===== config.mk =====
export PLATFORM = ihp-sg13g2
export DESIGN_NAME = store_buffer_flat
export DESIGN_NICKNAME = d
export VERILOG_FILES = /design/src/rtl/mips_pkg.sv /design/src/rtl/store_buffer_if.sv /design/src/rtl/store_buffer_fwd.sv /design/src/rtl/store_buffer.sv /design/src/flat_wrapper.sv
export SDC_FILE = /design/constraint.sdc
export NUM_CORES = 1
export LEC_CHECK = 0
export BUFFER_PORTS_ARGS = -buffer_cell sg13g2_buf_2
export CAP_MARGIN = 5
export CORE_ASPECT_RATIO = 2
export CORE_MARGIN = 22
export CORE_UTILIZATION = 35
export CTS_BUF_LIST = sg13g2_buf_4 sg13g2_buf_8 sg13g2_buf_16
export DETAILED_ROUTE_END_ITERATION = 16
export MAX_ROUTING_LAYER = Metal4
export SLEW_MARGIN = 30
export SYNTH_ARGS = -nofsm -noshare
export SYNTH_HDL_FRONTEND = slang
export SYNTH_SLANG_ARGS = --single-unit

===== constraint.sdc =====
create_clock -name clk -period 2.6 [get_ports clk]
set_clock_uncertainty 0.2 [all_clocks]
set_input_delay 0.39 -clock clk [delete_from_list [all_inputs] [get_ports clk]]
set_output_delay 0.39 -clock clk [all_outputs]
set_load 0.02 [all_outputs]

===== src/rtl/mips_pkg.sv =====
// ---------------------------------------------------------------------------
// mips_pkg
// Shared definitions for the MIPS data-side pipeline blocks.
//   SB_DEPTH_DEFAULT : default number of entries in the store buffer
//   sb_entry_t       : one buffered store, word address plus data word
//   wordAddr()       : byte address -> word address (drops bits [1:0])
//   byteAddr()       : word address -> word-aligned byte address
// ---------------------------------------------------------------------------
package mips_pkg;

    localparam int SB_DEPTH_DEFAULT = 4;

    typedef struct packed {
        logic [29:0] waddr;
        logic [31:0] data;
    } sb_entry_t;

    // Loads and stores are word sized, so the two byte-offset bits are
    // simply discarded everywhere an address is compared or stored.
    function automatic logic [29:0] wordAddr(input logic [31:0] addr);
        return addr[31:2];
    endfunction

    function automatic logic [31:0] byteAddr(input logic [29:0] waddr);
        return {waddr, 2'b00};
    endfunction

endpackage


===== src/rtl/store_buffer_if.sv =====
// ---------------------------------------------------------------------------
// store_buffer_if
// Bundles the MEM-stage store/load handshake, the data-memory port and the
// occupancy status of the store buffer.
//   st_valid/st_addr/st_data/st_ready : word store handshake
//   ld_valid/ld_addr                  : word load request
//   ld_data/ld_fwd/ld_stall           : load result, forward flag, stall
//   mem_addr/mem_we/mem_wd/mem_rd     : data memory (comb read, posedge write)
//   sb_empty/sb_count                 : occupancy
// Modport slave is used by the store buffer, master by the MEM stage.
// ---------------------------------------------------------------------------
interface store_buffer_if
    import mips_pkg::*;
#(
    parameter int SB_DEPTH = SB_DEPTH_DEFAULT
);

    logic                        st_valid;
    logic [31:0]                 st_addr;
    logic [31:0]                 st_data;
    logic                        st_ready;
    logic                        ld_valid;
    logic [31:0]                 ld_addr;
    logic [31:0]                 ld_data;
    logic                        ld_fwd;
    logic                        ld_stall;
    logic [31:0]                 mem_addr;
    logic                        mem_we;
    logic [31:0]                 mem_wd;
    logic [31:0]                 mem_rd;
    logic                        sb_empty;
    logic [$clog2(SB_DEPTH):0]   sb_count;

    modport slave (
        input  st_valid, st_addr, st_data, ld_valid, ld_addr, mem_rd,
        output st_ready, ld_data, ld_fwd, ld_stall,
               mem_addr, mem_we, mem_wd, sb_empty, sb_count
    );

    modport master (
        output st_valid, st_addr, st_data, ld_valid, ld_addr, mem_rd,
        input  st_ready, ld_data, ld_fwd, ld_stall,
               mem_addr, mem_we, mem_wd, sb_empty, sb_count
    );

endinterface


===== src/rtl/store_buffer_fwd.sv =====
// ---------------------------------------------------------------------------
// store_buffer_fwd
// Combinational youngest-match search over the store buffer entries.
//   i_entries   : buffer storage, indexed by physical slot
//   i_validMask : one bit per physical slot, set when the slot holds a store
//   i_headPtr   : slot of the oldest entry
//   i_ldWaddr   : word address of the load being serviced
//   o_hit       : some valid entry matches the load address
//   o_data      : data of the youngest matching entry (0 when no hit)
// ---------------------------------------------------------------------------
module store_buffer_fwd
    import mips_pkg::*;
#(
    parameter int SB_DEPTH = SB_DEPTH_DEFAULT,
    localparam int PTR_W = $clog2(SB_DEPTH)
) (
    input  sb_entry_t           i_entries [SB_DEPTH],
    input  logic [SB_DEPTH-1:0] i_validMask,
    input  logic [PTR_W-1:0]    i_headPtr,
    input  logic [29:0]         i_ldWaddr,
    output logic                o_hit,
    output logic [31:0]         o_data
);

    logic [PTR_W-1:0] w_idx;

    // Walk the slots from oldest to youngest starting at the head pointer.
    // A later match overwrites an earlier one, so whatever is left at the
    // end of the loop is the youngest store to that word.
    always_comb begin
        o_hit  = 1'b0;
        o_data = '0;
        w_idx  = '0;
        for (int k = 0; k < SB_DEPTH; k++) begin
            w_idx = i_headPtr + PTR_W'(k);
            if (i_validMask[w_idx] && (i_entries[w_idx].waddr == i_ldWaddr)) begin
                o_hit  = 1'b1;
                o_data = i_entries[w_idx].data;
            end
        end
    end

endmodule


===== src/rtl/store_buffer.sv =====
// ---------------------------------------------------------------------------
// store_buffer
// Word store buffer between the MEM stage and the data memory. Stores are
// queued in program order and written back one per cycle whenever the memory
// port is not needed by a load; loads see the youngest buffered store to the
// same word before falling back to memory.
//   clk : single clock, all state on posedge
//   rst : synchronous active-high reset, discards buffered stores
//   sb  : store_buffer_if.slave (store/load handshake, memory port, status)
// ---------------------------------------------------------------------------
module store_buffer
    import mips_pkg::*;
#(
    parameter int SB_DEPTH = SB_DEPTH_DEFAULT
) (
    input  logic           clk,
    input  logic           rst,
    store_buffer_if.slave  sb
);

    localparam int PTR_W   = $clog2(SB_DEPTH);
    localparam int COUNT_W = PTR_W + 1;

    sb_entry_t           r_entries [SB_DEPTH];
    logic [PTR_W-1:0]    r_headPtr;
    logic [PTR_W-1:0]    r_tailPtr;
    logic [COUNT_W-1:0]  r_count;

    logic                w_full;
    logic                w_empty;
    logic                w_push;
    logic                w_drain;
    logic                w_loadSvc;
    logic                w_fwdHit;
    logic [31:0]         w_fwdData;
    logic [SB_DEPTH-1:0] w_validMask;
    logic [PTR_W-1:0]    w_offset;
    sb_entry_t           w_head;

    // Occupancy is tracked with an explicit count so full and empty never
    // alias even though the pointers wrap onto each other.
    assign w_full  = (r_count == COUNT_W'(SB_DEPTH));
    assign w_empty = (r_count == '0);
    assign w_head  = r_entries[r_headPtr];

    // A store is only taken when there is room before this edge; a drain in
    // the same cycle does not make room for it. Reset cycles never push.
    assign w_push    = sb.st_valid && !w_full && !rst;
    assign w_loadSvc = sb.ld_valid && !w_full;

    // The memory port goes to a load whenever one can be serviced; the head
    // entry only drains when the port is idle or the buffer is full. A reset
    // cycle never drains, so discarded stores never reach memory.
    assign w_drain = !w_empty && (!sb.ld_valid || w_full) && !rst;

    // Mark which physical slots currently hold a store: a slot is live when
    // its distance from the head is below the occupancy count.
    always_comb begin
        w_validMask = '0;
        w_offset    = '0;
        for (int i = 0; i < SB_DEPTH; i++) begin
            w_offset       = PTR_W'(i) - r_headPtr;
            w_validMask[i] = ({1'b0, w_offset} < r_count);
        end
    end

    store_buffer_fwd #(
        .SB_DEPTH (SB_DEPTH)
    ) u_fwd (
        .i_entries   (r_entries),
        .i_validMask (w_validMask),
        .i_headPtr   (r_headPtr),
        .i_ldWaddr   (wordAddr(sb.ld_addr)),
        .o_hit       (w_fwdHit),
        .o_data      (w_fwdData)
    );

    // Memory port arbitration: load address first, else the drain of the
    // head entry, else everything held at zero.
    always_comb begin
        sb.mem_addr = '0;
        sb.mem_we   = 1'b0;
        sb.mem_wd   = '0;
        if (w_loadSvc) begin
            sb.mem_addr = byteAddr(wordAddr(sb.ld_addr));
        end else if (w_drain) begin
            sb.mem_addr = byteAddr(w_head.waddr);
            sb.mem_we   = 1'b1;
            sb.mem_wd   = w_head.data;
        end
    end

    // Load result and status. A store pushed this cycle is not yet in the
    // entry array, so it is naturally invisible to a load in the same cycle.
    always_comb begin
        sb.st_ready = !w_full;
        sb.ld_stall = sb.ld_valid && w_full;
        sb.ld_fwd   = w_loadSvc && w_fwdHit;
        sb.ld_data  = w_fwdHit ? w_fwdData : sb.mem_rd;
        sb.sb_empty = w_empty;
        sb.sb_count = r_count;
    end

    // Entry storage carries no reset; the count alone decides which slots
    // hold live data.
    always_ff @(posedge clk) begin
        if (w_push) begin
            r_entries[r_tailPtr] <= '{waddr: wordAddr(sb.st_addr), data: sb.st_data};
        end
    end

    // Pointer and occupancy update. Pointers wrap naturally because the
    // depth is a power of two; a simultaneous push and pop leaves the count
    // unchanged.
    always_ff @(posedge clk) begin
        if (rst) begin
            r_headPtr <= '0;
            r_tailPtr <= '0;
            r_count   <= '0;
        end else begin
            if (w_push) begin
                r_tailPtr <= r_tailPtr + PTR_W'(1);
            end
            if (w_drain) begin
                r_headPtr <= r_headPtr + PTR_W'(1);
            end
            if (w_push && !w_drain) begin
                r_count <= r_count + COUNT_W'(1);
            end else if (!w_push && w_drain) begin
                r_count <= r_count - COUNT_W'(1);
            end
        end
    end

endmodule


===== src/flat_wrapper.sv =====
// flat-port wrapper written by rule: the top's interface ports become plain ports
module store_buffer_flat import mips_pkg::*;
#(
    parameter int SB_DEPTH = SB_DEPTH_DEFAULT
)
  (clk, rst, sb_st_valid, sb_st_addr, sb_st_data, sb_ld_valid, sb_ld_addr, sb_mem_rd, sb_st_ready, sb_ld_data, sb_ld_fwd, sb_ld_stall, sb_mem_addr, sb_mem_we, sb_mem_wd, sb_sb_empty, sb_sb_count);
  store_buffer_if #(.SB_DEPTH(SB_DEPTH)) sb_i ();
  input  logic clk;
  input  logic rst;
  input wire logic [$bits(sb_i.st_valid)-1:0] sb_st_valid;
  input wire logic [$bits(sb_i.st_addr)-1:0] sb_st_addr;
  input wire logic [$bits(sb_i.st_data)-1:0] sb_st_data;
  input wire logic [$bits(sb_i.ld_valid)-1:0] sb_ld_valid;
  input wire logic [$bits(sb_i.ld_addr)-1:0] sb_ld_addr;
  input wire logic [$bits(sb_i.mem_rd)-1:0] sb_mem_rd;
  output wire logic [$bits(sb_i.st_ready)-1:0] sb_st_ready;
  output wire logic [$bits(sb_i.ld_data)-1:0] sb_ld_data;
  output wire logic [$bits(sb_i.ld_fwd)-1:0] sb_ld_fwd;
  output wire logic [$bits(sb_i.ld_stall)-1:0] sb_ld_stall;
  output wire logic [$bits(sb_i.mem_addr)-1:0] sb_mem_addr;
  output wire logic [$bits(sb_i.mem_we)-1:0] sb_mem_we;
  output wire logic [$bits(sb_i.mem_wd)-1:0] sb_mem_wd;
  output wire logic [$bits(sb_i.sb_empty)-1:0] sb_sb_empty;
  output wire logic [$bits(sb_i.sb_count)-1:0] sb_sb_count;
  assign sb_i.st_valid = sb_st_valid;
  assign sb_i.st_addr = sb_st_addr;
  assign sb_i.st_data = sb_st_data;
  assign sb_i.ld_valid = sb_ld_valid;
  assign sb_i.ld_addr = sb_ld_addr;
  assign sb_i.mem_rd = sb_mem_rd;
  assign sb_st_ready = sb_i.st_ready;
  assign sb_ld_data = sb_i.ld_data;
  assign sb_ld_fwd = sb_i.ld_fwd;
  assign sb_ld_stall = sb_i.ld_stall;
  assign sb_mem_addr = sb_i.mem_addr;
  assign sb_mem_we = sb_i.mem_we;
  assign sb_mem_wd = sb_i.mem_wd;
  assign sb_sb_empty = sb_i.sb_empty;
  assign sb_sb_count = sb_i.sb_count;
  store_buffer #(.SB_DEPTH(SB_DEPTH)) u_core (.clk(clk), .rst(rst), .sb(sb_i));
endmodule

===== ihp-sg13g2_excerpts/config.mk =====
# From ihp-sg13g2/config.mk (excerpt)
# The design's config.mk overrides what is set with ?=.
export DONT_USE_CELLS += \
sg13g2_lgcp_1 \
sg13g2_sighold \
sg13g2_slgcp_1 \
sg13g2_dfrbp_2
export IO_PLACER_V ?= Metal2
export IO_PLACER_H ?= Metal3
export CORE_MARGIN ?= 17.5
export PLACE_DENSITY ?= 0.65
export MIN_ROUTING_LAYER    ?= Metal2
export MAX_ROUTING_LAYER    ?= Metal5

===== ihp-sg13g2_excerpts/tech.lef =====
# From ihp-sg13g2/lef/sg13g2_tech.lef (excerpt)
LAYER Metal2
  TYPE ROUTING ;
  DIRECTION VERTICAL ;
  PITCH 0.48 ;
  WIDTH 0.20 ;
END Metal2
LAYER Metal3
  TYPE ROUTING ;
  DIRECTION HORIZONTAL ;
  PITCH 0.42 ;
  WIDTH 0.20 ;
END Metal3
LAYER Metal4
  TYPE ROUTING ;
  DIRECTION VERTICAL ;
  PITCH 0.48 ;
  WIDTH 0.20 ;
END Metal4
LAYER Metal5
  TYPE ROUTING ;
  DIRECTION HORIZONTAL ;
  PITCH 0.42 ;
  WIDTH 0.20 ;
END Metal5
# From ihp-sg13g2/lef/sg13g2_stdcell.lef (excerpt)
SITE CoreSite
  CLASS CORE ;
  SIZE 0.48 BY 3.78 ;
END CoreSite

===== ihp-sg13g2_excerpts/setRC.tcl =====
# From ihp-sg13g2/setRC.tcl (excerpt)
# kohm/um and pF/um, for estimates until the routed wires are extracted.
set_layer_rc -layer Metal2 -resistance 2.53519E-03 -capacitance 1.69121E-04
set_layer_rc -layer Metal3 -resistance 1.54329E-03 -capacitance 1.82832E-04
set_layer_rc -layer Metal4 -resistance 6.31424E-04 -capacitance 1.66454E-04
set_layer_rc -layer Metal5 -resistance 6.84051E-04 -capacitance 8.57431E-05
set_wire_rc -signal -resistance 2.07259E-03 -capacitance 1.73072E-04
set_wire_rc -clock -resistance 2.48603E-03 -capacitance 1.44812E-04

===== ihp-sg13g2_excerpts/cells.lib =====
/* An excerpt, not the whole library; the values are those that the flow read. Cells: for some kinds
   of gate, the type with the most instances after synthesis (run 1). Some cells of the worst setup
   path after layout (run 1) are included. Some of that path's arcs have their delay table, in full.
   Further tables are examples, with their first few index points only. Everything else is left out.
   */
/* ihp-sg13g2/lib/sg13g2_stdcell_typ_1p20V_25C.lib */
library (sg13g2_stdcell_typ_1p20V_25C) {
  delay_model : table_lookup;
  capacitive_load_unit (1,pf);
  leakage_power_unit : "1pW";
  time_unit : "1ns";
  voltage_unit : "1V";
  nom_temperature : 25;
  nom_voltage : 1.2;
  operating_conditions (sg13g2_stdcell_typ_1p20V_25C) {
    process : 1;
    temperature : 25;
    voltage : 1.2;
  }
  power_lut_template (POWER_7x7ds1) {
    variable_1 : input_transition_time;
    variable_2 : total_output_net_capacitance;
  }
  lu_table_template (TIMING_DELAY_7x7ds1) {
    variable_1 : input_net_transition;
    variable_2 : total_output_net_capacitance;
  }
  power_lut_template (passive_POWER_7x1ds1) {
    variable_1 : input_transition_time;
  }
  cell (sg13g2_and4_1) {
    area : 14.5152;
    pin (X) {
      direction : "output";
      function : "(A*B*C*D)";
      timing () {
        related_pin : "A";
        timing_sense : positive_unate;
        timing_type : combinational;
        cell_rise (TIMING_DELAY_7x7ds1) {
          index_1 ("0.0186, 0.0966, 0.174, 0.3294, 0.6408, 1.263, 2.5074");
          index_2 ("0.001, 0.0234, 0.039, 0.0648, 0.108, 0.18, 0.3");
          values ( \
            "0.113783, 0.19665, 0.242218, 0.314731, 0.434768, 0.634549, 0.966897", \
            "0.14386, 0.227413, 0.2729, 0.345443, 0.465448, 0.665044, 0.997441", \
            "0.168425, 0.252895, 0.298685, 0.371451, 0.491633, 0.691146, 1.02355", \
            "0.205512, 0.291996, 0.338017, 0.410977, 0.531537, 0.730977, 1.06367", \
            "0.258575, 0.351427, 0.397371, 0.469836, 0.589715, 0.788515, 1.12142", \
            "0.332953, 0.439785, 0.486001, 0.559043, 0.678693, 0.87797, 1.20978", \
            "0.438103, 0.566954, 0.618976, 0.693217, 0.813993, 1.01386, 1.3455" \
          );
        }
      }
    }
    pin (A) {
      direction : "input";
      capacitance : 0.00236977;
    }
    pin (B) {
      direction : "input";
      capacitance : 0.00249579;
    }
    pin (C) {
      direction : "input";
      capacitance : 0.00249119;
    }
    pin (D) {
      direction : "input";
      capacitance : 0.00249915;
    }
  }
  cell (sg13g2_buf_8) {
    area : 23.5872;
    pin (X) {
      direction : "output";
      function : "A";
      timing () {
        related_pin : "A";
        timing_sense : positive_unate;
        timing_type : combinational;
        cell_fall (TIMING_DELAY_7x7ds1) {
          index_1 ("0.0186, 0.0966, 0.174, 0.3294, 0.6408, 1.263, 2.5074");
          index_2 ("0.001, 0.1872, 0.312, 0.5184, 0.864, 1.44, 2.4");
          values ( \
            "0.0630408, 0.128584, 0.164302, 0.222447, 0.319423, 0.480942, 0.749679", \
            "0.100198, 0.166951, 0.202729, 0.260967, 0.357986, 0.519298, 0.787991", \
            "0.124937, 0.193854, 0.229647, 0.287936, 0.384826, 0.546217, 0.814808", \
            "0.160674, 0.234479, 0.270332, 0.328381, 0.425315, 0.58644, 0.855168", \
            "0.209615, 0.292884, 0.329405, 0.386781, 0.483137, 0.643491, 0.912004", \
            "0.270826, 0.368124, 0.405768, 0.465241, 0.5607, 0.720198, 0.98756", \
            "0.347584, 0.465706, 0.509064, 0.569767, 0.666411, 0.82741, 1.09411" \
          );
        }
      }
    }
    pin (A) {
      direction : "input";
      capacitance : 0.00856578;
    }
  }
  cell (sg13g2_dfrbpq_1) {
    area : 48.9888;
    cell_leakage_power : 510.516;
    pin (Q) {
      direction : "output";
      function : "IQ";
    }
    pin (CLK) {
      direction : "input";
      capacitance : 0.00276968;
      internal_power () {
        rise_power (passive_POWER_7x1ds1) {
          index_1 ("0.0186, 0.0966");
          values ( \
            "0.0110468, 0.0106605" \
          );
        }
      }
    }
    pin (D) {
      direction : "input";
      capacitance : 0.00141962;
    }
    pin (RESET_B) {
      direction : "input";
      capacitance : 0.00508666;
    }
    ff (IQ,IQN) {
      clear : "RESET_B'";
      clocked_on : "CLK";
      next_state : "D";
    }
  }
  cell (sg13g2_inv_1) {
    area : 5.4432;
    cell_leakage_power : 63.0032;
    pin (Y) {
      direction : "output";
      function : "!(A)";
    }
    pin (A) {
      direction : "input";
      capacitance : 0.00286745;
    }
  }
  cell (sg13g2_mux2_1) {
    area : 18.144;
    cell_leakage_power : 246.339;
    pin (X) {
      direction : "output";
      function : "(!S*A0)+(S*A1)";
      internal_power () {
        related_pin : "S";
        rise_power (POWER_7x7ds1) {
          index_1 ("0.0186, 0.0966, 0.174");
          index_2 ("0.001, 0.0234, 0.039");
          values ( \
            "0.00907677, 0.00945737, 0.00948487", \
            "0.00898543, 0.00934673, 0.00940513", \
            "0.00895423, 0.00924473, 0.00930633" \
          );
        }
      }
    }
    pin (A0) {
      direction : "input";
      capacitance : 0.00278055;
    }
    pin (A1) {
      direction : "input";
      capacitance : 0.00288461;
    }
    pin (S) {
      direction : "input";
      capacitance : 0.00505031;
    }
  }
  cell (sg13g2_nor2_1) {
    area : 7.2576;
    cell_leakage_power : 82.9235;
    pin (Y) {
      direction : "output";
      function : "!(A+B)";
    }
    pin (A) {
      direction : "input";
      capacitance : 0.00304068;
    }
    pin (B) {
      direction : "input";
      capacitance : 0.00291906;
    }
  }
  cell (sg13g2_nor4_1) {
    area : 10.8864;
    pin (Y) {
      direction : "output";
      function : "!(A+B+C+D)";
      timing () {
        related_pin : "D";
        timing_sense : negative_unate;
        timing_type : combinational;
        cell_rise (TIMING_DELAY_7x7ds1) {
          index_1 ("0.0186, 0.0966, 0.174, 0.3294, 0.6408, 1.263, 2.5074");
          index_2 ("0.001, 0.0234, 0.039, 0.0648, 0.108, 0.18, 0.3");
          values ( \
            "0.0712824, 0.340684, 0.524092, 0.827121, 1.33399, 2.17858, 3.58569", \
            "0.0957404, 0.36616, 0.550425, 0.854404, 1.36177, 2.2068, 3.61504", \
            "0.114737, 0.393262, 0.577371, 0.881373, 1.38924, 2.23396, 3.64324", \
            "0.142229, 0.450934, 0.636209, 0.939482, 1.44672, 2.29249, 3.70033", \
            "0.181979, 0.553765, 0.752806, 1.06226, 1.56895, 2.41377, 3.82111", \
            "0.239627, 0.705366, 0.941185, 1.28362, 1.81035, 2.65385, 4.05714", \
            "0.326447, 0.919395, 1.21411, 1.62979, 2.23262, 3.13332, 4.55137" \
          );
        }
      }
    }
    pin (A) {
      direction : "input";
      capacitance : 0.00298675;
    }
    pin (B) {
      direction : "input";
      capacitance : 0.003003;
    }
    pin (C) {
      direction : "input";
      capacitance : 0.00297233;
    }
    pin (D) {
      direction : "input";
      capacitance : 0.00283259;
    }
  }
}

=== Yosys cells after proc, flatten, opt, wreduce, memory -nomap -nowiden ===
Cells that the tools add are included.

* Bits in registers: 255
* Input bits: 132
* Output and inout port bits: 104
* Logic and storage cells: 108

* $add $sub $neg: 10
* Magnitude comparators: 14
* Equal/unequal tests: 5
* Mux-type cells: 40
* Bitwise logic cells: 5
* Reduce and logical (&&, ||, !) cells: 23

{| class="wikitable"
|+ Operator list
! kind !! count
|-
| 62-bit two-way mux || 9
|-
| 62-bit binary-select mux with 2-bit select || 4
|-
| 32-bit two-way mux || 9
|-
| 248-bit bitwise mux || 1
|-
| 62-bit demux with 2-bit select || 1
|-
| 30-bit equality test || 4
|-
| 3-bit greater-or-equal comparator (second input constant) || 5
|-
| 2-bit inverter with 3-bit output || 5
|-
| 1-bit logical AND || 14
|-
| 2-bit by 3-bit < comparator with 1-bit output || 4
|-
| 2-bit by 3-bit < comparator with 1-bit output (second input constant) || 4
|-
| 1-bit two-way mux || 10
|-
| 1-bit binary-select mux with 2-bit select || 4
|-
| 1-bit logical NOT || 6
|-
| 3-bit two-way mux || 2
|-
| 2-bit by 1-bit adder with 2-bit output (second input constant) || 2
|-
| 2-bit adder (second input constant) || 2
|-
| 1-bit by 2-bit subtractor with 2-bit output (first input constant) || 2
|-
| 2-bit subtractor (first input constant) || 2
|-
| 3-bit by 1-bit adder with 3-bit output (second input constant) || 1
|-
| 3-bit equality test (second input constant) || 1
|-
| 3-bit logical NOT || 1
|-
| 3-bit by 1-bit < comparator with 1-bit output (second input constant) || 1
|-
| 3-bit by 1-bit subtractor with 3-bit output (second input constant) || 1
|-
| 2 further kinds || 2
|}

=== Longest topological paths before layout ===
Gate-level depths: netlist (run 1).

* Word-level depth: 11
* Mapped depth: 16
* Depth with buffers taken out: 9

=== Cells and area by module ===
A second synthesis (run 1) with hierarchy kept.

* Cell total of the unflattened synthesis: 2110
* Area total of the unflattened synthesis: 38898.5 µm²

{| class="wikitable"
|+ By module, submodules not included
! module !! times used !! cells each !! area each (µm²) !! sequential area each (µm²)
|-
| store_buffer || 1 || 822 || 22789.5 || 12492.1
|-
| store_buffer_fwd || 1 || 1288 || 16109.0 || 0.0
|}

=== Worst setup path after synthesis (run 1) ===
Ideal clock, no wire load.

* Path kind: input-to-output
* From: input port sb_ld_addr[25]
* To: output port sb_ld_data[11]
* Arrival: 1.928 ns
* Data required time: 2.010 ns
* Path slack: 0.082 ns
* Stages on the path: 11
* Buffers on the path: 3
* Path through: buf_1 -> inv_1 -> xnor2_1 -> nor4_1 -> a22oi_1 -> or4_1 -> nor3_2 -> buf_8 -> buf_1 -> mux2_1 -> o21ai_1

* Longest elaborated chain between the ends: 7
* Elaborated cells between the ends (all ways): 17
* Those cells by class: 4 x eq/ne; 9 x mux; 4 x reduce/logical

{| class="wikitable"
|+ Ends and longest elaborated chain
! element !! RTL line !! text
|-
| from (decl) || flat_wrapper.sv:14 || <nowiki>input wire logic [$bits(sb_i.ld_addr)-1:0] sb_ld_addr;</nowiki>
|-
| 30-bit equality test || store_buffer_fwd.sv:36 || <nowiki>if (i_validMask[w_idx] && (i_entries[w_idx].waddr == i_ldWaddr)) begin</nowiki>
|-
| 1-bit logical AND || store_buffer_fwd.sv:36 ||
|-
| 32-bit two-way mux / 1-bit two-way mux (equally long branches) (4 in series) || store_buffer_fwd.sv:36 ||
|-
| 32-bit two-way mux * || store_buffer.sv:99 || <nowiki>sb.ld_data = w_fwdHit ? w_fwdData : sb.mem_rd;</nowiki>
|-
| to (decl) || flat_wrapper.sv:17 || <nowiki>output wire logic [$bits(sb_i.ld_data)-1:0] sb_ld_data;</nowiki>
|}

Every way passes the cells marked *; elsewhere a longest branch is shown, timed or not.

=== Final worst setup path (run 1) ===
* From: register u_core.r_headPtr[0]
* To: output port sb_ld_data[24]

* Longest elaborated chain between the ends: 11
* Elaborated cells between the ends (all ways): 52
* Those cells by class: 7 x add/sub; 4 x order compare; 4 x eq/ne; 29 x mux; 4 x bitwise; 4 x reduce/logical

{| class="wikitable"
|+ Ends and longest elaborated chain
! element !! RTL line !! text
|-
| from (decl) || store_buffer.sv:25 || <nowiki>logic [PTR_W-1:0] r_headPtr;</nowiki>
|-
| from (signal assigned) || store_buffer.sv:125 || <nowiki>r_headPtr <= r_headPtr + PTR_W'(1);</nowiki>
|-
| 2-bit by 1-bit adder with 2-bit output / 2-bit inverter with 3-bit output (equally long branches) || store_buffer_fwd.sv:35, store_buffer_fwd.sv:36, store_buffer_fwd.sv:38 ||
|-
| 2-bit inverter with 3-bit output (implied by the code) / 62-bit binary-select mux with 2-bit select (equally long branches) || store_buffer_fwd.sv:36, store_buffer_fwd.sv:38 ||
|-
| 62-bit binary-select mux with 2-bit select / 62-bit two-way mux (equally long branches) || store_buffer_fwd.sv:36, store_buffer_fwd.sv:38 ||
|-
| 62-bit two-way mux, on equally long branches || store_buffer_fwd.sv:38, store_buffer_fwd.sv:36 ||
|-
| 62-bit two-way mux (implied by the code) / 30-bit equality test (equally long branches) || store_buffer_fwd.sv:38, store_buffer_fwd.sv:36 ||
|-
| 30-bit equality test / 1-bit logical AND (equally long branches) || store_buffer_fwd.sv:36 ||
|-
| 1-bit logical AND (tied with other cells) || store_buffer_fwd.sv:36 ||
|-
| 32-bit two-way mux / 1-bit two-way mux (equally long branches) (3 in series) || store_buffer_fwd.sv:36 ||
|-
| 32-bit two-way mux * || store_buffer.sv:99 ||
|}

Every way passes the cells marked *; elsewhere a longest branch is shown, timed or not. The select of a mux whose other input is x is not followed.

=== The excerpt's cells in the synthesized netlist (run 1) ===
{| class="wikitable"
|+ Instances and area
! library cell !! count !! area of all instances (µm²)
|-
| mux2_1 || 505 || 9162.7
|-
| dfrbpq_1 || 255 || 12492.1
|-
| nor2_1 || 118 || 856.4
|-
| inv_1 || 110 || 598.8
|-
| nor4_1 || 20 || 217.7
|-
| buf_8 || 14 || 330.2
|-
| and4_1 || 4 || 58.1
|-
| other types (30) || 801 || 11922.1
|-
| total || 1827 || 35638.1
|}

=== Cell delays on the worst setup path of the routed design (run 1) ===
Extracted parasitics: loads include the wires, and delays are computed at the effective capacitance, not at the whole load.

* Path kind: reg-to-output
* Launch clock arrival: 0.2758 ns

{| class="wikitable"
|+ Arc by arc
! library cell !! arc !! edge in and out !! input wire delay (ns) !! input slew (ns) !! fanout !! output load (pF) !! arc delay (ns)
|-
| dfrbpq_2 || CLK -> Q || rise -> rise || 0.0000 || 0.0272 || 3 || 0.0366 || 0.2270
|-
| buf_16 || A -> X || rise -> rise || 0.0007 || 0.0846 || 8 || 0.1110 || 0.1068
|-
| buf_16 || A -> X || rise -> rise || 0.0033 || 0.0428 || 4 || 0.0248 || 0.0724
|-
| buf_1 || A -> X || rise -> rise || 0.0000 || 0.0212 || 4 || 0.0385 || 0.1580
|-
| mux2_1 || S -> X || rise -> fall || 0.0007 || 0.1619 || 3 || 0.0262 || 0.2622
|-
| a221oi_1 || A2 -> Y || fall -> rise || 0.0004 || 0.0988 || 1 || 0.0130 || 0.2569
|-
| a21oi_1 || A1 -> Y || rise -> fall || 0.0003 || 0.2216 || 1 || 0.0180 || 0.1979
|-
| nor4_1 || D -> Y || fall -> rise || 0.0005 || 0.1534 || 2 || 0.0076 || 0.1907
|-
| and4_1 || A -> X || rise -> rise || 0.0001 || 0.1931 || 1 || 0.0161 || 0.2299
|-
| nor4_2 || C -> Y || rise -> fall || 0.0004 || 0.0902 || 1 || 0.0141 || 0.0738
|-
| buf_8 || A -> X || fall -> fall || 0.0002 || 0.0570 || 2 || 0.0343 || 0.0926
|-
| buf_8 || A -> X || fall -> fall || 0.0018 || 0.0288 || 6 || 0.0557 || 0.0858
|-
| buf_8 || A -> X || fall -> fall || 0.0037 || 0.0362 || 6 || 0.0323 || 0.0823
|-
| a221oi_1 || A2 -> Y || fall -> rise || 0.0008 || 0.0274 || 1 || 0.0055 || 0.1623
|-
| o21ai_1 || B1 -> Y || rise -> fall || 0.0000 || 0.1365 || 1 || 0.0052 || 0.0806
|-
| buf_2 || A -> X || fall -> fall || 0.0000 || 0.0603 || 1 || 0.0252 || 0.1132
|}

* Arrival: 2.6814 ns
* Data required time: 2.0100 ns
* Path slack: -0.6714 ns

==> out/qor.txt, run 1 <==
count of pins over their slew limit - 0
crit path DAT - 2.68 ns
vias - 17900
number of global-route vias before repair - 17800
Max Clock Freq - 306 MHz
WP buf/inv - 7
#FFs+latches synth - 255
CP peak stage delay - 0.26 ns
average size of a mapped cell - 19.5 sq um
Tcrit/Tclk final - 1.26
crit-path cells - buf_16 > buf_16 > buf_1 > mux2_1 > a221oi_1 > a21oi_1 > nor4_1 > and4_1 > nor4_2 > buf_8 > buf_8 > buf_8 > a221oi_1 > o21ai_1 > buf_2
DR vias/cell - 6.61
fillers - 5964
most used cell, CP - buf_8
Critical Path RT - 2.01 ns
crit end category - output pin
Worst-Skew Late Latency - 0.28 ns
# H-tree levels - 3
Maximum Capacitance Violations - 0
DRT Metal2 WL - 53300 um
CTS Sinks - 255
row cnt - 119
worst setup margin - -0.671 ns
initial drt markers - 1391
Main synth FF type - dfrbpq_1
Slew headroom - 0.863
leakage - 3830 nW
post-layout util - 0.444
Core ar. - 101000 sq um
clock-pin slew on the worst setup and hold paths - 0.03 ns
CTS max path bufs - 3
most frequent cells in the layout - mux2_1, buf_1, buf_2
# hold bufs at CTS - 0
register area share after synthesis - 0.351
die width - 270 um
placed cell count - 2651
DR WL Metal3 - 36400 um
drt first pass iters - 5
Fin Setup TNS - -21.06 ns
Yosys cell types - 37
Cells after Synth - 1827
ANT cells - 0
ANT nets after route - 0
Final Critical Period - 3.27 ns
Final GP Congestion - 0.811
tap cell count - 0
Final #Nets - 2844
all-layer global routing usage - 0.137
CTS buffer count - 41
Ports - 236
leading cell type in the layout, fill and taps excluded - mux2_1
first-pass GRT wire length - 146000 um
Crit-path slowest cell - mux2_1
RSZ-0062 raised after global routing - true
failing checks - setup timing
max-fanout violation count - 0
synthesized cell area - 35600 sq um
synthesis-to-layout area growth - 26.0%
residual DRC count - 0
final hold slack - 0.128 ns
initial antenna violation count - 0
reg2reg setup slack - 0.34 ns
Slew @ Worst Pin - 0.344 ns
Root Buffer - buf_16
share of cells above drive strength 1 - 0.200
Max FO, Critical Path - 8
remaining global-route overflow - 0
critical path type - register to output pin
I/O Buffers - 229
Die ar. - 134000 sq um
pin count of the biggest net entering global routing - 9
Warnings, synthesis - 1
# setup viols final - 33
starting density of the core - 0.352
Peak VDD IR - 7.47 mV
outcome - complete, but fails checks
CP Launch Type - register
CTS tree - done
final wirelength - 102000 um
Hold Crit Class - register to register
delay-heaviest family, CP - buffers and inverters
Die Span Y - 495 um
post-DR wirelength/cell - 37.6 um
Metal4 WL - 12300 um
Pwr Total - 15.1 mW
post-detail-place hpwl - 85500 um
final hold vios - 0
fin cells - 2711
pwr/cell area - 336 nW/um^2
-- synthesized netlist by cell type (44+ instances only) --
library cell	count	share of area
a221oi_1	49	0.020
a22oi_1	56	0.017
and2_1	53	0.013
buf_1	95	0.019
buf_2	44	0.011
dfrbpq_1	255	0.35
inv_1	110	0.017
mux2_1	505	0.26
mux4_1	91	0.097
nor2_1	118	0.024
o21ai_1	72	0.018
xnor2_1	92	0.037
-- power breakdown --
| part | internal, mW | switching [mW] |
|---|---|---|
| clock | 2.30 | 1.25 |
| combinational | 2.37 | 2.10 |
| sequential | 6.51 | 0.577 |
| total | 11.2 | 3.93 |
-- registers in the layout, indices dropped and copies added (netlist names) --
name	count
u_core.r_entries	248
u_core.r_headPtr	2
u_core.r_tailPtr	2
u_core.sb.sb_count	3
-- metal layers --
metal,track usage,vias up,part of all wire
Metal1,-,8498,-
Metal3,0.123,929,0.36
Metal5,-,-,0
Metal4,0.0263,0,0.12
Metal2,0.264,8480,0.52
-- repair_timing --
item,CTS,global route
resized for setup,59,62
hold endpoints to repair,0,0
setup buffers,9,11
endpoints found under the setup margin,64,60
pin swaps,27,42
-- layout make-up --
cell class / instances / area, sq um / share of cell area
Inverter: 111 / 606 / 0.0135
Clock buffer: 41 / 1860 / 0.0414
Timing Repair Buffer: 776 / 7920 / 0.176
Multi-Input combinational cell: 1270 / 20200 / 0.449
Clock inverter: 1 / 5.44 / 0.000121
Tie cell: 257 / 1870 / 0.0415
Sequential cell: 255 / 12500 / 0.278
-- logic make-up after synthesis --
kind of cell | count (synthesis) | share of synthesized area
and+or+nand+nor | 368 | 0.103
xor gates and xnor gates | 93 | 0.0379
muxes | 603 | 0.358
other | 2 | 0.000407
buffers and inverters | 300 | 0.0862
AOI/OAI and AO/OA | 206 | 0.0635
DFF | 255 | 0.351
-- stage by stage --
| stage | setup WS [ns] | area, sq um |
|---|---|---|
| 2_1_floorplan | 0.0818 | 37500 |
| 3_3_place_gp | -0.526 | 42200 |
| 3_5_place_dp | -0.719 | 42200 |
| 4_1_cts | -0.697 | 44400 |
| 5_1_grt | -0.839 | 44900 |
| 6_report | -0.671 | 44900 |
-- final timing paths --
| path | startpoint | endpoint | cells past startpoint |
|---|---|---|---|
| worst max-delay path | u_core.r_headPtr[0] | sb_ld_data[24] | 15 |
| worst min-delay path | u_core.r_entries[156] | u_core.r_entries[156] | 1 |
| worst max register to register | u_core.sb.sb_count[0] | u_core.r_entries[32] | 10 |
| worst min register to register | u_core.r_entries[156] | u_core.r_entries[156] | 1 |
-- worst reg2reg max path, stage delays in order (launching register included) --
cell      delay [ns]
dfrbpq_1        0.18
buf_1           0.16
nand2b_1        0.12
nand2b_1        0.09
buf_1           0.12
nand2_1         0.18
nor3_1          0.21
nand2_1         0.14
buf_1           0.22
buf_1           0.29
mux2_1          0.21
Note: power is estimated with default switching activity, not from simulation.
==> run 2, diff against run 1 <==
SETUP_SLACK_MARGIN = 0.05   (was default)
==> run 2 against run 1 <==
  * The flow still finishes with violations (setup timing)
  * Total power is essentially flat
  * Setup slack improved by 0.043 ns
  * Utilization is essentially flat
  * Non-clock buffer count is 1 higher
  * Sequential power hardly changed
  * Sequential share of layout area hardly changed
  * Highest routed layer unchanged
==> out/qor.txt, run 2 (same netlist as run 1, synthesis figures left out) <==
critical path type - register to output pin
area occupied by multi-input gates - 20200 sq um
crit path DAT - 2.64 ns
Seq. cell area - 12500 sq um
row cnt - 119
Hold Crit Class - input port to register
post-DR wirelength/cell - 37.6 um
I/O Buffers - 229
first-pass GRT wire length - 146000 um
count of pins over their slew limit - 0
Slew @ Worst Pin - 0.337 ns
Max FO, Critical Path - 8
Sw Pwr - 3.93 mW
Clock power frac - 0.235
synthesis-to-layout area growth - 26.2%
Sequential Power Share - 0.469
Ports - 236
failing checks - setup timing
post-detail-place hpwl - 85500 um
Peak VDD IR - 7.53 mV
vias - 17900
final wirelength - 102000 um
max reg flops - 248
Final GP Congestion - 0.811
leakage - 3830 nW
die width - 270 um
all-layer global routing usage - 0.137
# setup viols final - 33
CTS max path bufs - 3
Maximum Capacitance Violations - 0
initial antenna violation count - 0
Die Span Y - 495 um
sw frac - 0.260
Slew headroom - 0.866
Largest Register - u_core.r_entries
Worst-Skew Late Latency - 0.27 ns
tap cell count - 0
Comb pwr share - 0.296
leading cell type in the layout, fill and taps excluded - mux2_1
outcome - complete, but fails checks
Tcrit/Tclk final - 1.24
fillers - 5958
# H-tree levels - 3
remaining global-route overflow - 0
drt first pass iters - 5
max-fanout violation count - 0
most frequent cells in the layout - mux2_1, buf_1, buf_2
Final #Nets - 2845
Final Critical Period - 3.23 ns
Internal - 11.2 mW
ANT cells - 0
RSZ-0062 raised after global routing - true
pwr/cell area - 336 nW/um^2
ANT nets after route - 0
clock-pin slew on the worst setup and hold paths - 0.03 ns
CTS buffer count - 41
Max Clock Freq - 310 MHz
DR vias/cell - 6.62
crit end category - output pin
Root Buffer - buf_16
CP Launch Type - register
starting density of the core - 0.352
fin cells - 2712
CTS tree - done
number of global-route vias before repair - 17800
pin count of the biggest net entering global routing - 9
# hold bufs at CTS - 0
Die ar. - 134000 sq um
residual DRC count - 0
initial drt markers - 1333
Pwr Total - 15.1 mW
Critical Path RT - 2.01 ns
placed cell count - 2651
final hold vios - 0
worst setup margin - -0.628 ns
share of cells above drive strength 1 - 0.201
CTS Sinks - 255
Core ar. - 101000 sq um
==> run 2: cell count changes in the layout (fill, tap and decap cells not counted), sizes merged <==
cell and delta:
buf +1
==> run 2: worst max-delay path, stage by stage (launching register included) <==
cell and delay, ns:
dfrbpq_2 0.22, buf_16 0.10, buf_16 0.08, buf_2 0.09, mux2_2 0.15, buf_1 0.11
o21ai_1 0.14, a221oi_1 0.16, a22oi_1 0.16, or4_1 0.27, or3_1 0.22, buf_8 0.12
buf_16 0.08, nor4_2 0.17, a221oi_1 0.08, o21ai_1 0.06, buf_2 0.13
==> run 2: final cells by class <==
class,count,share of cell area
tie cells,257,0.0415
repair buffers,777,0.177
inverters,111,0.0135
clock inverters,1,0.000121
clock buffers,41,0.0414
multi-input cells,1270,0.449
flip-flops and latches,255,0.278
==> run 2: stage by stage <==
step | setup slack [ns] | instance area [sq um] | TNS (ns) | hold slack, ns | util
detailed placement | -0.719 | 42200 | -22.62 | 0.121 | 0.417
finish | -0.628 | 45000 | -19.91 | 0.128 | 0.444
global route | -0.823 | 45000 | -25.88 | 0.0511 | 0.444
CTS | -0.697 | 44500 | -21.98 | 0.0672 | 0.439
global placement | -0.526 | 42200 | -16.47 | 0.120 | 0.417
floorplan | 0.0818 | 37500 | 0 | 0.109 | -
==> run 2: final timing paths <==
| kind | endpoint | depth (start not counted) | start | slack (ns) |
|---|---|---|---|---|
| max | sb_ld_data[25] | 16 | u_core.r_headPtr[0] | -0.63 |
| min | u_core.r_entries[105] | 2 | sb_st_addr[13] | 0.13 |
| max reg2reg | u_core.r_entries[32] | 10 | u_core.sb.sb_count[0] | 0.41 |
| min reg2reg | u_core.r_entries[156] | 1 | u_core.r_entries[156] | 0.13 |
==> run 2: what timing repair did <==
item	4_1_cts	5_1_grt
resized for setup	67	60
setup endpoints to repair	82	74
setup buffers	9	12
pin swaps	27	41
==> run 2: power groups by stage <==
stage	clock network [mW]	registers (mW)	logic [mW]
after detailed placement	0	7.12	4.25
final	3.56	7.09	4.47
after CTS	3.59	7.08	4.32
after global routing	3.74	7.18	4.76
after global placement	0	7.04	4.18
after floorplan	0	6.88	2.91
==> run 2: metal layers <==
| layer | wire length (um) | up-vias | track usage |
|---|---|---|---|
| Metal1 | - | 8498 | - |
| Metal2 | 53200 | 8468 | 0.264 |
| Metal3 | 36500 | 975 | 0.123 |
| Metal4 | 12400 | 0 | 0.0269 |
| Metal5 | 0 | - | - |
==> run 3, diff against run 2 <==
MAX_ROUTING_LAYER = default   (was Metal4)
==> run 3 against run 2 <==
  * The flow still finishes with violations (setup timing)
  * Total power hardly changed
  * Maximum frequency is 0.70% lower
  * Flip-flop and latch count stayed put
  * Cell area is 0.66% higher
  * Highest routed layer is now Metal5
==> out/qor.txt, run 3 (same netlist as run 1, synthesis figures left out) <==
Hold Crit Class - register to register
CTS tree - done
Slew @ Worst Pin - 0.359 ns
post-detail-place hpwl - 85500 um
Maximum Capacitance Violations - 0
initial antenna violation count - 0
I/O Buffers - 229
Final Critical Period - 3.25 ns
pin count of the biggest net entering global routing - 9
Tcrit/Tclk final - 1.25
sw frac - 0.260
remaining global-route overflow - 0
leading cell type in the layout, fill and taps excluded - mux2_1
Largest Register - u_core.r_entries
fillers - 5935
synthesis-to-layout area growth - 27.0%
max-fanout violation count - 0
pwr/cell area - 334 nW/um^2
Max FO, Critical Path - 8
number of global-route vias before repair - 17700
CTS buffer count - 41
Critical Path RT - 2.01 ns
Clock power frac - 0.235
share of cells above drive strength 1 - 0.202
Sequential Power Share - 0.469
critical path type - register to output pin
crit path launch - u_core.r_headPtr[0]
all-layer global routing usage - 0.0976
ANT nets after route - 0
Die ar. - 134000 sq um
first-pass GRT wire length - 144000 um
outcome - complete, but fails checks
post-layout util - 0.447
Slew headroom - 0.857
hold wc startpoint - u_core.r_entries[46]
count of pins over their slew limit - 0
pre-CTS setup slack - -0.719 ns
CTS Sinks - 255
Max Clock Freq - 308 MHz
Die Span Y - 495 um
most frequent cells in the layout - mux2_1, buf_1, buf_2
Ports - 236
RSZ-0062 raised after global routing - true
Worst-Skew Late Latency - 0.28 ns
Comb pwr share - 0.296
row cnt - 119
clock-pin slew on the worst setup and hold paths - 0.03 ns
crit path DAT - 2.66 ns
CTS max path bufs - 3
failing checks - setup timing
initial drt markers - 1252
max reg flops - 248
final hold vios - 0
starting density of the core - 0.352
tap cell count - 0
leakage - 3810 nW
DR vias/cell - 6.56
# setup viols final - 33
final wirelength - 102000 um
Final GP Congestion - 0.626
Seq. cell area - 12500 sq um
crit end category - output pin
CP Launch Type - register
# hold bufs at CTS - 0
Reg-to-Reg Start - u_core.sb.sb_count[0]
post-DR wirelength/cell - 37.4 um
# H-tree levels - 3
area occupied by multi-input gates - 20200 sq um
Core ar. - 101000 sq um
vias - 17800
die width - 270 um
Root Buffer - buf_16
Internal - 11.2 mW
residual DRC count - 0
Sw Pwr - 3.93 mW
ANT cells - 0
worst setup margin - -0.651 ns
Final #Nets - 2852
drt first pass iters - 5
Peak VDD IR - 7.45 mV
[run 3: cell types whose count changed in the layout (fill, tap and decap cells not counted), sizes merged]
cell	before	now
buf	818	825
[run 3: path summary, 6_finish.rpt]
check                           cells past startpoint                    to  slack, ns
worst max-delay path                               15        sb_ld_data[20]      -0.65
worst min-delay path                                1  u_core.r_entries[46]       0.13
worst max register to register                     10  u_core.r_entries[32]       0.41
worst min register to register                      1  u_core.r_entries[46]       0.13
[run 3: area by class of cell]
class	count	share of cell area
multi-input cells	1270	0.446
flip-flops and latches	255	0.276
repair buffers	784	0.182
tie cells	257	0.0412
clock buffers	41	0.0411
inverters	111	0.0134
clock inverters	1	0.000120
[run 3: power groups by stage]
stage	Clock, mW	Sequential [mW]	Combinational [mW]
after CTS	3.59	7.08	4.32
after floorplan	0	6.88	2.91
after global routing	3.74	7.18	4.75
after global placement	0	7.04	4.18
final	3.56	7.09	4.48
after detailed placement	0	7.12	4.25
[run 3: timing repair]
action | in CTS | in global routing
pin swaps | 27 | 49
resized for setup | 67 | 81
setup buffers | 9 | 20
setup endpoints to repair | 82 | 76
[run 3: per-stage QoR]
| step | setup TNS (ns) | std cells | area [sq um] | hold slack, ns | power (mW) |
|---|---|---|---|---|---|
| finish | -19.28 | 2719 | 45300 | 0.128 | 15.1 |
| global placement | -16.47 | 2650 | 42200 | 0.120 | 11.2 |
| CTS | -21.98 | 2701 | 44500 | 0.0672 | 15.0 |
| detailed placement | -22.62 | 2651 | 42200 | 0.121 | 11.4 |
| floorplan | 0 | 2082 | 37500 | 0.109 | 9.80 |
| global route | -25.75 | 2719 | 45300 | 0.0450 | 15.7 |
[run 3: critical path: stages (launching register included)]
cell	delay [ns]
dfrbpq_2	0.23
buf_16	0.11
buf_16	0.07
mux2_2	0.22
a221oi_1	0.31
a21o_1	0.16
nand4_1	0.09
or4_1	0.23
nor4_2	0.19
buf_8	0.14
buf_16	0.08
buf_8	0.07
nand3_1	0.10
mux2_1	0.14
o21ai_1	0.11
buf_2	0.13
[run 3: metal layers]
layer   wire length, um  share of wire  global-route usage  up-vias
Metal4            13500           0.13              0.0358       46
Metal5               91        0.00090                   0        -
Metal2            52600           0.52               0.255     8376
Metal1                -              -                   -     8513
Metal3            35500           0.35               0.119      897
